--- src/rtl/shift_pkg.sv ---
// Shared definitions for the universal shift register: operation codes
// and the width of the mode field.
package shift_pkg;

  localparam int MODE_W = 3;

  typedef enum logic [MODE_W-1:0] {
    MODE_HOLD = 3'd0,
    MODE_SHL  = 3'd1,
    MODE_SHR  = 3'd2,
    MODE_ROL  = 3'd3,
    MODE_ROR  = 3'd4,
    MODE_LOAD = 3'd5,
    MODE_CLR  = 3'd6,
    MODE_RSVD = 3'd7
  } mode_e;

endpackage

--- src/rtl/shift_frame_counter.sv ---
// Frame counter for the universal shift register. Counts shift/rotate
// operations and emits a registered one-cycle frame_done pulse on the edge
// that completes every WIDTH-th operation. clr restarts the frame.
module shift_frame_counter #(
  parameter int WIDTH = 8
) (
  input  logic clk,
  input  logic rst_n,
  input  logic clr,
  input  logic inc,
  output logic frame_done
);

  localparam int CNT_W = (WIDTH > 1) ? $clog2(WIDTH) : 1;
  localparam logic [CNT_W-1:0] CNT_MAX = CNT_W'(WIDTH - 1);

  logic [CNT_W-1:0] cnt_q, cnt_d;
  logic             frame_done_q, frame_done_d;

  // Next count: restart on clr, advance on inc, wrap and pulse at the last bit.
  always_comb begin
    cnt_d        = cnt_q;
    frame_done_d = 1'b0;
    if (clr) begin
      cnt_d = '0;
    end else if (inc) begin
      if (cnt_q == CNT_MAX) begin
        cnt_d        = '0;
        frame_done_d = 1'b1;
      end else begin
        cnt_d = cnt_q + CNT_W'(1);
      end
    end
  end

  // Counter and pulse registers; reset clears them without waiting for clk.
  always_ff @(posedge clk or negedge rst_n) begin
    if (!rst_n) begin
      cnt_q        <= '0;
      frame_done_q <= 1'b0;
    end else begin
      cnt_q        <= cnt_d;
      frame_done_q <= frame_done_d;
    end
  end

  assign frame_done = frame_done_q;

endmodule

--- src/rtl/shift_register_universal.sv ---
// Universal shift register: shift left/right, rotate left/right, parallel
// load and clear, with a frame counter pulsing after every WIDTH
// shift/rotate operations. All outputs come straight from flops.
module shift_register_universal
  import shift_pkg::*;
#(
  parameter int               WIDTH     = 8,
  parameter logic [WIDTH-1:0] RESET_VAL = {WIDTH{1'b0}}
) (
  input  logic              clk,
  input  logic              rst_n,
  input  logic              en,
  input  logic [MODE_W-1:0] mode,
  input  logic              sin_r,
  input  logic              sin_l,
  input  logic [WIDTH-1:0]  pdata_in,
  output logic [WIDTH-1:0]  pdata_out,
  output logic              sout_msb,
  output logic              sout_lsb,
  output logic              frame_done
);

  mode_e            mode_sel;
  logic [WIDTH-1:0] data_q, data_d;
  logic             cnt_clr, cnt_inc;

  assign mode_sel = mode_e'(mode);

  // Mode mux: next register contents for the selected operation.
  always_comb begin
    data_d = data_q;
    if (en) begin
      case (mode_sel)
        MODE_SHL:  data_d = {data_q[WIDTH-2:0], sin_r};
        MODE_SHR:  data_d = {sin_l, data_q[WIDTH-1:1]};
        MODE_ROL:  data_d = {data_q[WIDTH-2:0], data_q[WIDTH-1]};
        MODE_ROR:  data_d = {data_q[0], data_q[WIDTH-1:1]};
        MODE_LOAD: data_d = pdata_in;
        MODE_CLR:  data_d = '0;
        default:   data_d = data_q;
      endcase
    end
  end

  // Counter control: load/clear restart the frame, shifts/rotates advance it.
  always_comb begin
    cnt_clr = 1'b0;
    cnt_inc = 1'b0;
    if (en) begin
      case (mode_sel)
        MODE_LOAD, MODE_CLR: cnt_clr = 1'b1;
        MODE_SHL, MODE_SHR, MODE_ROL, MODE_ROR: cnt_inc = 1'b1;
        default: ;
      endcase
    end
  end

  // Data register; asynchronous reset to RESET_VAL.
  always_ff @(posedge clk or negedge rst_n) begin
    if (!rst_n) begin
      data_q <= RESET_VAL;
    end else begin
      data_q <= data_d;
    end
  end

  shift_frame_counter #(
    .WIDTH (WIDTH)
  ) u_frame_counter (
    .clk        (clk),
    .rst_n      (rst_n),
    .clr        (cnt_clr),
    .inc        (cnt_inc),
    .frame_done (frame_done)
  );

  assign pdata_out = data_q;
  assign sout_msb  = data_q[WIDTH-1];
  assign sout_lsb  = data_q[0];

endmodule

--- config.mk ---
export PLATFORM = ihp-sg13g2
export DESIGN_NAME = shift_register_universal
export DESIGN_NICKNAME = d
export VERILOG_FILES = /design/src/rtl/shift_pkg.sv /design/src/rtl/shift_frame_counter.sv /design/src/rtl/shift_register_universal.sv
export SDC_FILE = /design/constraint.sdc
export NUM_CORES = 1
export LEC_CHECK = 0
export BUFFER_PORTS_ARGS = -buffer_cell sg13g2_buf_4
export CAP_MARGIN = 5
export CELL_PAD_IN_SITES_DETAIL_PLACEMENT = 1
export CELL_PAD_IN_SITES_GLOBAL_PLACEMENT = 1
export CORE_MARGIN = 25
export CORE_UTILIZATION = 40
export DETAILED_ROUTE_END_ITERATION = 8
export GPL_TIMING_DRIVEN = 1
export PLACE_DENSITY_LB_ADDON = 0.1
export SYNTH_ARGS = -nofsm -noshare
export SYNTH_HDL_FRONTEND = slang
export SYNTH_SLANG_ARGS = --single-unit
export TNS_END_PERCENT = 20
--- constraint.sdc ---
create_clock -name clk -period 1.1 [get_ports clk]
set_input_delay 0.22 -clock clk [delete_from_list [all_inputs] [get_ports clk]]
set_output_delay 0.22 -clock clk [all_outputs]
set_load 0.01 [all_outputs]
==> results of run 1 <==
==> layer usage <==
metal   share of wire  track usage  vias to the layer above
Metal4          0.033     0.001352                        0
Metal3           0.46      0.07485                       28
Metal1              -            -                      559
Metal2           0.51       0.1190                      505
Metal5              0            0                        -
==> kinds of logic after synthesis <==
kind of cell / synth area share
flip-flops: 0.3307
AND/OR/NAND/NOR: 0.2164
buffers and inverters: 0.1235
AO/OA/AOI/OAI: 0.2825
multiplexers: 0.03062
XOR/XNOR: 0.01633
==> synthesized netlist by cell type (all sizes together) <==
master  instances
o21ai          25
xnor2           1
a221oi          3
nand4           1
and4            1
nand3           3
mux2            3
and2            3
nor2b           4
nand2          12
inv            12
xor2            1
a22oi           8
nand2b          1
nand3b          1
a21oi          16
buf            13
or3             2
dfrbpq         12
nor2           18
==> final timing paths <==
kind | end | slack, ns | depth (start not counted)
setup / recovery | pdata_out[0]$_DFFE_PN0P_ | 0.22 | 7
hold / removal | pdata_out[2]$_DFFE_PN0P_ | 0.27 | 1
setup reg to reg | u_frame_counter.cnt_q[0]$_DFFE_PN0P_ | 0.26 | 4
hold reg to reg | u_frame_counter.frame_done$_DFF_PN0_ | 0.29 | 1
max in group asynchronous | u_frame_counter.frame_done$_DFF_PN0_ | 0.61 | 2
min in group clk | u_frame_counter.frame_done$_DFF_PN0_ | 0.29 | 1
==> power by group through the flow <==
stage | sequential (mW) | combinational (mW) | clock (mW)
6_report | 0.754 | 0.381 | 0.150
5_1_grt | 0.763 | 0.427 | 0.168
4_1_cts | 0.754 | 0.385 | 0.153
3_5_place_dp | 0.765 | 0.383 | 0
3_3_place_gp | 0.760 | 0.373 | 0
2_1_floorplan | 0.756 | 0.216 | 0
==> registers in the layout, summed over array words and instances, names as in the netlist <==
signal,count
u_frame_counter.cnt_q,3
pdata_out,8
u_frame_counter.frame_done,1
==> layout make-up <==
type,instances,share of cell area
Timing Repair Buffer,44,0.2417
Inverter,12,0.03000
Multi-Input combinational cell,103,0.4458
Sequential cell,12,0.2700
Clock buffer,3,0.01250
==> placed cells by master (no fill, tap or decap), types with 2 or more instances in the layout <==
cell type / count
a21oi_1: 16
buf_2: 4
a221oi_1: 3
nor2_1: 17
nand3_1: 3
buf_1: 16
inv_1: 12
mux2_1: 3
nor2b_1: 4
nand2_1: 12
or3_1: 2
buf_4: 26
o21ai_1: 25
a22oi_1: 8
dfrbpq_1: 12
and2_1: 3
==> metrics by stage <==
step	instances	area (um2)
after detailed placement	171	2150
after global routing	174	2177
after global placement	171	2150
after CTS	174	2177
final	174	2177
after floorplan	140	1778
==> worst max-delay path, cell delays in order <==
cell	delay (ns)
buf_4	0.09
buf_1	0.17
nand3_1	0.11
nand3_1	0.07
buf_1	0.12
nand2_1	0.07
o21ai_1	0.05
==> impl_metrics.py, run 1 <==
metrics = {
    "logic_synthesis": {
        "syn_inst": 140,
        "synth-seq-cells": 12,
        "synth_area_um2": 1778,
        "synth_area_per_cell_um2": 12.70,
        "synth_warnings": 1,
        "synth_nets": 156,
        "netlist.area_leader.share": 0.3307,
        "ys_top_cells_by_area": "dfrbpq_1 (33%), o21ai_1 (13%), a21oi_1 (8.2%)",
        "ys_seq_area_frac": 0.3307,
        "synth.distinct_cells": 24,
        "yosys.area.top_type": "dfrbpq_1",
    },
    "timing": {
        "fin_crit_sh": 0.7979,
        "fin_skew_ns": 0.01298,
        "maxSlewHeadroom": 0.9219,
        "setup_ws_ns": 0.2223,
        "drv_fanout": 0,
        "timing.setup.tns_ns": 0,
        "holdWs_ns": 0.2653,
        "setup_violations": 0,
        "finalHoldViolCount": 0,
        "tightest_slew_ns": 0.1959,
        "rsz0062_at_grt": "false",
        "fmax_ghz": 1.139,
        "fin_crit_ns": 0.8777,
        "final-max-slew-violation-count": 0,
    },
    "global_route": {
        "grt.overflow.total": 0,
        "grt_pass1_wl_mm": 7.372,
        "grt_max_degree": 9,
        "grt_pass1_vias": 1162,
        "antenna_found_initial": 0,
        "grt.total_usage": 0.04749,
    },
    "power_and_ir_drop": {
        "power.switching_mw": 0.3417,
        "p_per_area_nw_per_um2": 590.0,
        "swShare": 0.2660,
        "peakVddDrop_mv": 4.679,
        "total_power_mw": 1.285,
        "power.share.clock": 0.117,
        "pwr-share-comb": 0.296,
        "leakage_nw": 120.4,
        "pwr-share-seq": 0.587,
        "p_int_mw": 0.9428,
    },
    "detailed_routing": {
        "remaining_drc_errors": 0,
        "route.metal4.wl_um": 150,
        "metal2_length_mm": 2.309,
        "postRouteAntennaNets": 0,
        "firstDrtPassIters": 4,
        "vias_per_cell": 6.276,
        "drtIter0Drc": 143,
        "wl_per_cell_um": 26.18,
        "vias": 1092,
        "totalWireLength_mm": 4.555,
        "wl_metal3_mm": 2.094,
    },
    "die": {
        "tap-cell-count": 0,
        "die-area_um2": 13610,
        "fp.dieW_um": 116.7,
        "core_area_um2": 4226,
        "pin_count": 27,
        "row_count": 17,
        "die_y_um": 116.7,
        "initial_core_util": 0.4208,
    },
    "final_layout": {
        "n_antenna_cell": 0,
        "drive_above_1_share": 0.1839,
        "nets": 192,
        "syn_to_final_growth_pct": 22.45,
        "fillers": 328,
        "utilization": 0.5152,
        "regArea_um2": 587.9,
        "multi_input_area_um2": 970.7,
    },
    "critical_path": {
        "startpoint_type": "input pin",
        "cp.required_ns": 1.13,
        "cp-end-kind": "flop",
        "crit_start": "mode[2]",
        "crit_fanout": 8,
        "critical_path_class": "in -> reg",
        "reg2reg_from": "u_frame_counter.cnt_q[0]$_DFFE_PN0P_",
        "arrival_ns": 0.91,
    },
    "placement": {
        "pre_cts_slack_ns": 0.06175,
        "dp_hpwl_mm": 3.713,
        "io_buffers": 26,
        "globalplace.congestion": 0.4871,
    },
    "clock_network": {
        "cts_buffers": 3,
        "cts_resized": 0,
        "postCtsSetupRepairBufs": 0,
        "cts_tree": "done",
        "clk_pin_slew_ns": 0.08,
        "cts_sinks": 12,
        "clk_path_buf_depth": 2,
        "clock-root-buffer": "buf_2",
        "insertion_delay_ns": 0.18,
        "cts_max_level": 1,
        "cts_hold_buf": 0,
    },
    "min_path": {
        "hold_class": "in -> async",
    },
    "outcome": {
        "outcome": "finished, final reports clean",
    },
    "run": {
        "cap_violations": 0,
    },
}
No activity file was read; power rests on OpenSTA's default activity.
==> inputs of run 2 (changes only) <==
CORE_UTILIZATION = 36   (was 40)
clock period = 0.8 ns   (was 1.1 ns; I/O delays follow)
==> run 2 against run 1 <==
  * Wire length grew 3.9%
  * Register-to-register slack lost 0.22 ns
  * First-iteration DRC count shrank 75%
  * Utilization is essentially flat
  * Cell area grew 12%
  * Sequential share of layout area shrank 2.9 points
  * Critical path depth shrank 3
  * Hold slack lost 0.058 ns
  * Non-clock buffer count grew 15
  * Total power grew 49%
  * Via count grew 1.5%
  * Combinational power grew 55%
  * Largest cell class unchanged
  * Largest power group unchanged
==> impl_metrics.py, run 2 (same netlist as run 1, synthesis figures left out) <==
metrics = {
    "outcome": {
        "outcome": "finished, final reports clean",
    },
    "clock_network": {
        "cts_buffers": 3,
        "clk_pin_slew_ns": 0.05,
        "cts_max_level": 1,
        "insertion_delay_ns": 0.18,
        "clock-root-buffer": "buf_4",
        "cts_hold_buf": 0,
        "cts_tree": "done",
        "clk_path_buf_depth": 2,
        "cts_sinks": 12,
    },
    "timing": {
        "setup_violations": 0,
        "drv_fanout": 0,
        "fin_crit_ns": 0.7579,
        "rsz0062_at_grt": "true",
        "fin_crit_sh": 0.9473,
        "holdWs_ns": 0.2072,
        "timing.setup.tns_ns": 0,
        "finalHoldViolCount": 0,
        "tightest_slew_ns": 0.1634,
        "maxSlewHeadroom": 0.9348,
        "fin_skew_ns": 0.006834,
        "final-max-slew-violation-count": 0,
        "fmax_ghz": 1.320,
    },
    "critical_path": {
        "cp.required_ns": 0.86,
        "cp-end-kind": "flop",
        "crit_chain": "nand3b_1 > o21ai_1 > and2_1 > or3_1",
        "slowest_delay_ns": 0.23,
        "critical_path_class": "reg -> reg",
        "crit_fanout": 8,
        "arrival_ns": 0.82,
        "startpoint_type": "flop",
        "cp_slowest_cell": "dfrbpq_2",
    },
    "final_layout": {
        "layoutNonFillerInstCount": 189,
        "fillers": 372,
        "drive_above_1_share": 0.2381,
        "final_common_cell": "buf_4",
        "n_antenna_cell": 0,
        "final_cell_mix": "buf_4 (30), o21ai_1 (25), buf_1 (20)",
        "nets": 207,
        "largest_reg_flops": 8,
        "syn_to_final_growth_pct": 37.35,
    },
    "power_and_ir_drop": {
        "p_per_area_nw_per_um2": 783.5,
        "peakVddDrop_mv": 4.146,
        "total_power_mw": 1.913,
        "leakage_nw": 138.0,
    },
    "detailed_routing": {
        "firstDrtPassIters": 4,
        "vias": 1108,
        "remaining_drc_errors": 0,
        "totalWireLength_mm": 4.733,
        "postRouteAntennaNets": 0,
        "drtIter0Drc": 36,
        "wl_per_cell_um": 25.04,
        "vias_per_cell": 5.862,
    },
    "global_route": {
        "grt_pass1_wl_mm": 7.502,
        "grt.total_usage": 0.04672,
        "grt_pass1_vias": 1177,
        "grt_max_degree": 9,
        "antenna_found_initial": 0,
        "grt.overflow.total": 0,
    },
    "placement": {
        "dp_hpwl_mm": 3.784,
        "globalplace.congestion": 0.5117,
        "io_buffers": 26,
        "dp.cells": 182,
    },
    "min_path": {
        "hold_class": "in -> async",
    },
    "run": {
        "cap_violations": 0,
    },
    "die": {
        "core_area_um2": 4736,
        "fp.dieW_um": 120.3,
        "die_y_um": 120.3,
        "row_count": 18,
        "initial_core_util": 0.3755,
        "pin_count": 27,
        "die-area_um2": 14470,
        "tap-cell-count": 0,
    },
}
-- run 2: layout make-up --
cell class / count / area [um2] / area share
inverter: 12 / 65.32 / 0.02675
timing repair buffer: 59 / 769.3 / 0.3150
sequential: 12 / 589.7 / 0.2415
multi-input combinational: 103 / 974.3 / 0.3990
clock buffer: 3 / 43.55 / 0.01783
-- run 2: power breakdown --
group,internal (mW),switching [mW]
Combinational,0.317,0.275
Clock,0.139,0.145
Sequential,0.967,0.0710
-- run 2: path summary, 6_finish.rpt --
check                                                          start                              endpoint  slack (ns)  cells after the start
max in group asynchronous                                      rst_n  u_frame_counter.cnt_q[2]$_DFFE_PN0P_        0.42                      2
worst max-delay path            u_frame_counter.cnt_q[0]$_DFFE_PN0P_  u_frame_counter.cnt_q[1]$_DFFE_PN0P_        0.04                      4
worst min register to register  u_frame_counter.cnt_q[2]$_DFFE_PN0P_  u_frame_counter.frame_done$_DFF_PN0_        0.27                      1
min in group clk                                             mode[1]  u_frame_counter.cnt_q[0]$_DFFE_PN0P_        0.26                      4
worst min-delay path                                           rst_n              pdata_out[0]$_DFFE_PN0P_        0.21                      1
worst max register to register  u_frame_counter.cnt_q[0]$_DFFE_PN0P_  u_frame_counter.cnt_q[1]$_DFFE_PN0P_        0.04                      4
-- run 2: repair_timing --
| action | CTS | global route |
|---|---|---|
| gates resized for setup | 1 | 1 |
| pin swaps | 0 | 1 |
| setup endpoints to repair | 2 | 2 |
| setup buffers | 0 | 4 |
-- run 2: worst max-delay path, delay by kind of cell, from the launching register on --
| kind | cells | cell delay, ns |
|---|---|---|
| AO/OA/AOI/OAI | 1 | 0.11 |
| flip-flops | 1 | 0.23 |
| AND/OR/NAND/NOR | 3 | 0.31 |
-- run 2: routing by layer --
layer   routed length, um  share of wire  global-route usage
Metal5                  0              0                   0
Metal3               2176           0.46             0.07743
Metal4                 58          0.012                   0
Metal2               2498           0.53              0.1136
-- run 2: metrics by stage --
step | setup slack (ns) | cell area, um2 | util
CTS | 0.03491 | 2410 | 0.5088
detailed placement | -0.09285 | 2364 | 0.4992
global route | -0.01821 | 2442 | 0.5157
global placement | -0.06983 | 2364 | 0.4992
finish | 0.04215 | 2442 | 0.5157
floorplan | -0.05136 | 1778 | -
==> inputs of run 3 (changes only) <==
SETUP_SLACK_MARGIN = 0.15   (was not set)
==> run 3 against run 2 <==
  * The flow now finishes with violations (setup timing)
  * Cell area rose by 9.4%
  * Register-to-register slack got worse by 0.06 ns
  * First-iteration DRC count rose by 97%
  * Combinational power rose by 21%
  * Largest power group unchanged
==> impl_metrics.py, run 3 (same netlist as run 1, synthesis figures left out) <==
metrics = {
    "outcome": {
        "outcome": "complete, but fails checks",
        "violations": "setup timing",
    },
    "timing": {
        "rsz0062_at_grt": "true",
        "maxSlewHeadroom": 0.9411,
        "final-max-slew-violation-count": 0,
        "drv_fanout": 0,
        "fin_crit_sh": 1.027,
        "fin_skew_ns": 0.0006546,
        "fmax_ghz": 1.217,
        "tightest_slew_ns": 0.1478,
        "setup_ws_ns": -0.02170,
        "fin_crit_ns": 0.8217,
        "finalHoldViolCount": 0,
        "setup_violations": 1,
    },
    "final_layout": {
        "final_common_cell": "o21ai_1",
        "largest_reg_flops": 8,
        "nets": 210,
        "n_antenna_cell": 0,
        "utilization": 0.5640,
        "regArea_um2": 602.4,
        "syn_to_final_growth_pct": 50.20,
        "multi_input_area_um2": 1011,
        "final_cell_mix": "o21ai_1 (25), buf_4 (21), buf_1 (18)",
        "drive_above_1_share": 0.3698,
        "fin_area_um2": 2671,
        "fillers": 335,
    },
    "detailed_routing": {
        "totalWireLength_mm": 5.099,
        "drtIter0Drc": 71,
        "vias": 1144,
        "route.metal4.wl_um": 42,
        "postRouteAntennaNets": 0,
        "vias_per_cell": 5.958,
        "wl_per_cell_um": 26.56,
        "metal2_length_mm": 2.788,
        "firstDrtPassIters": 4,
        "remaining_drc_errors": 0,
        "wl_metal3_mm": 2.268,
    },
    "clock_network": {
        "clock-root-buffer": "buf_4",
        "cts_tree": "done",
        "clk_path_buf_depth": 2,
        "insertion_delay_ns": 0.17,
        "cts_sinks": 12,
        "cts_hold_buf": 0,
        "cts_buffers": 3,
        "cts_max_level": 1,
        "clk_pin_slew_ns": 0.05,
    },
    "critical_path": {
        "cp.required_ns": 0.84,
        "cp_slowest_cell": "dfrbpq_2",
        "crit_chain": "buf_8 > mux2_1 > a221oi_1 > o21ai_1",
        "cp-end-kind": "flop",
        "r2r_cells": 4,
        "startpoint_type": "flop",
        "arrival_ns": 0.86,
        "crit_family": "compound AO/OA/AOI/OAI gates",
        "crit_fanout": 5,
        "critical_path_class": "reg -> reg",
        "r2r_slack_ns": -0.02,
        "regToRegEndpoint": "u_frame_counter.cnt_q[0]$_DFFE_PN0P_",
        "slowest_delay_ns": 0.22,
        "critPathBufInv": 1,
        "reg2reg_from": "u_frame_counter.cnt_q[0]$_DFFE_PN0P_",
    },
    "min_path": {
        "hold_class": "in -> async",
    },
    "placement": {
        "globalplace.congestion": 0.5078,
        "dp_hpwl_mm": 4.042,
        "place_area_um2": 2371,
        "io_buffers": 26,
    },
    "die": {
        "die-area_um2": 14470,
        "tap-cell-count": 0,
        "fp.dieW_um": 120.3,
        "initial_core_util": 0.3755,
        "row_count": 18,
        "die_y_um": 120.3,
        "core_area_um2": 4736,
        "pin_count": 27,
    },
    "run": {
        "cap_violations": 0,
    },
    "global_route": {
        "grt_pass1_wl_mm": 7.819,
        "grt_pass1_vias": 1194,
        "grt.overflow.total": 0,
        "grt_max_degree": 9,
        "grt.total_usage": 0.04866,
        "antenna_found_initial": 0,
    },
    "power_and_ir_drop": {
        "p_per_area_nw_per_um2": 773.4,
        "peakVddDrop_mv": 9.129,
        "total_power_mw": 2.066,
        "leakage_nw": 132.7,
    },
}
-- run 3: cell type report --
cell class / count / area share
Multi-Input combinational cell: 103 / 0.3784
Timing Repair Buffer: 62 / 0.3465
Sequential cell: 12 / 0.2255
Inverter: 12 / 0.03329
Clock buffer: 3 / 0.01630
-- run 3: per-stage QoR --
stage,hold WS [ns],setup TNS [ns],instances,setup WS [ns]
finish,0.1893,-0.02170,192,-0.02170
global route,0.1843,-0.03987,192,-0.03987
CTS,0.1875,0,191,0.05038
detailed placement,0.2624,-0.7511,186,-0.07936
global placement,0.2750,-0.4949,186,-0.05918
floorplan,0.2544,-0.07865,140,-0.05136
-- run 3: how the worst max path moves through the flow --
stage                                                 to  depth (start not counted)                                 start  slack [ns]
global route        u_frame_counter.cnt_q[0]$_DFFE_PN0P_                          4  u_frame_counter.cnt_q[0]$_DFFE_PN0P_       -0.04
CTS                 u_frame_counter.cnt_q[1]$_DFFE_PN0P_                          5  u_frame_counter.cnt_q[0]$_DFFE_PN0P_        0.05
floorplan           u_frame_counter.cnt_q[2]$_DFFE_PN0P_                          5                               mode[1]       -0.05
global placement                pdata_out[0]$_DFFE_PN0P_                          7                               mode[2]       -0.06
finish              u_frame_counter.cnt_q[0]$_DFFE_PN0P_                          4  u_frame_counter.cnt_q[0]$_DFFE_PN0P_       -0.02
detailed placement  u_frame_counter.cnt_q[2]$_DFFE_PN0P_                          5                               mode[0]       -0.08
-- run 3: what timing repair did --
item / in CTS / in global routing
gates cloned: 0 / 0
resized for setup: 10 / 34
pin swaps: 4 / 23
setup buffers: 2 / 1
setup endpoints to repair: 20 / 22
-- run 3: layer usage --
| layer | part of all wire | vias to the layer above | track usage |
|---|---|---|---|
| Metal1 | - | 594 | - |
| Metal5 | 0 | - | 0 |
| Metal3 | 0.44 | 10 | 0.07893 |
| Metal4 | 0.0082 | 0 | 0 |
| Metal2 | 0.55 | 540 | 0.1205 |
-- run 3: power breakdown --
| group | internal [mW] | switching, mW |
|---|---|---|
| sequential | 0.984 | 0.100 |
| combinational | 0.418 | 0.298 |
| clock | 0.138 | 0.127 |
| total | 1.54 | 0.525 |
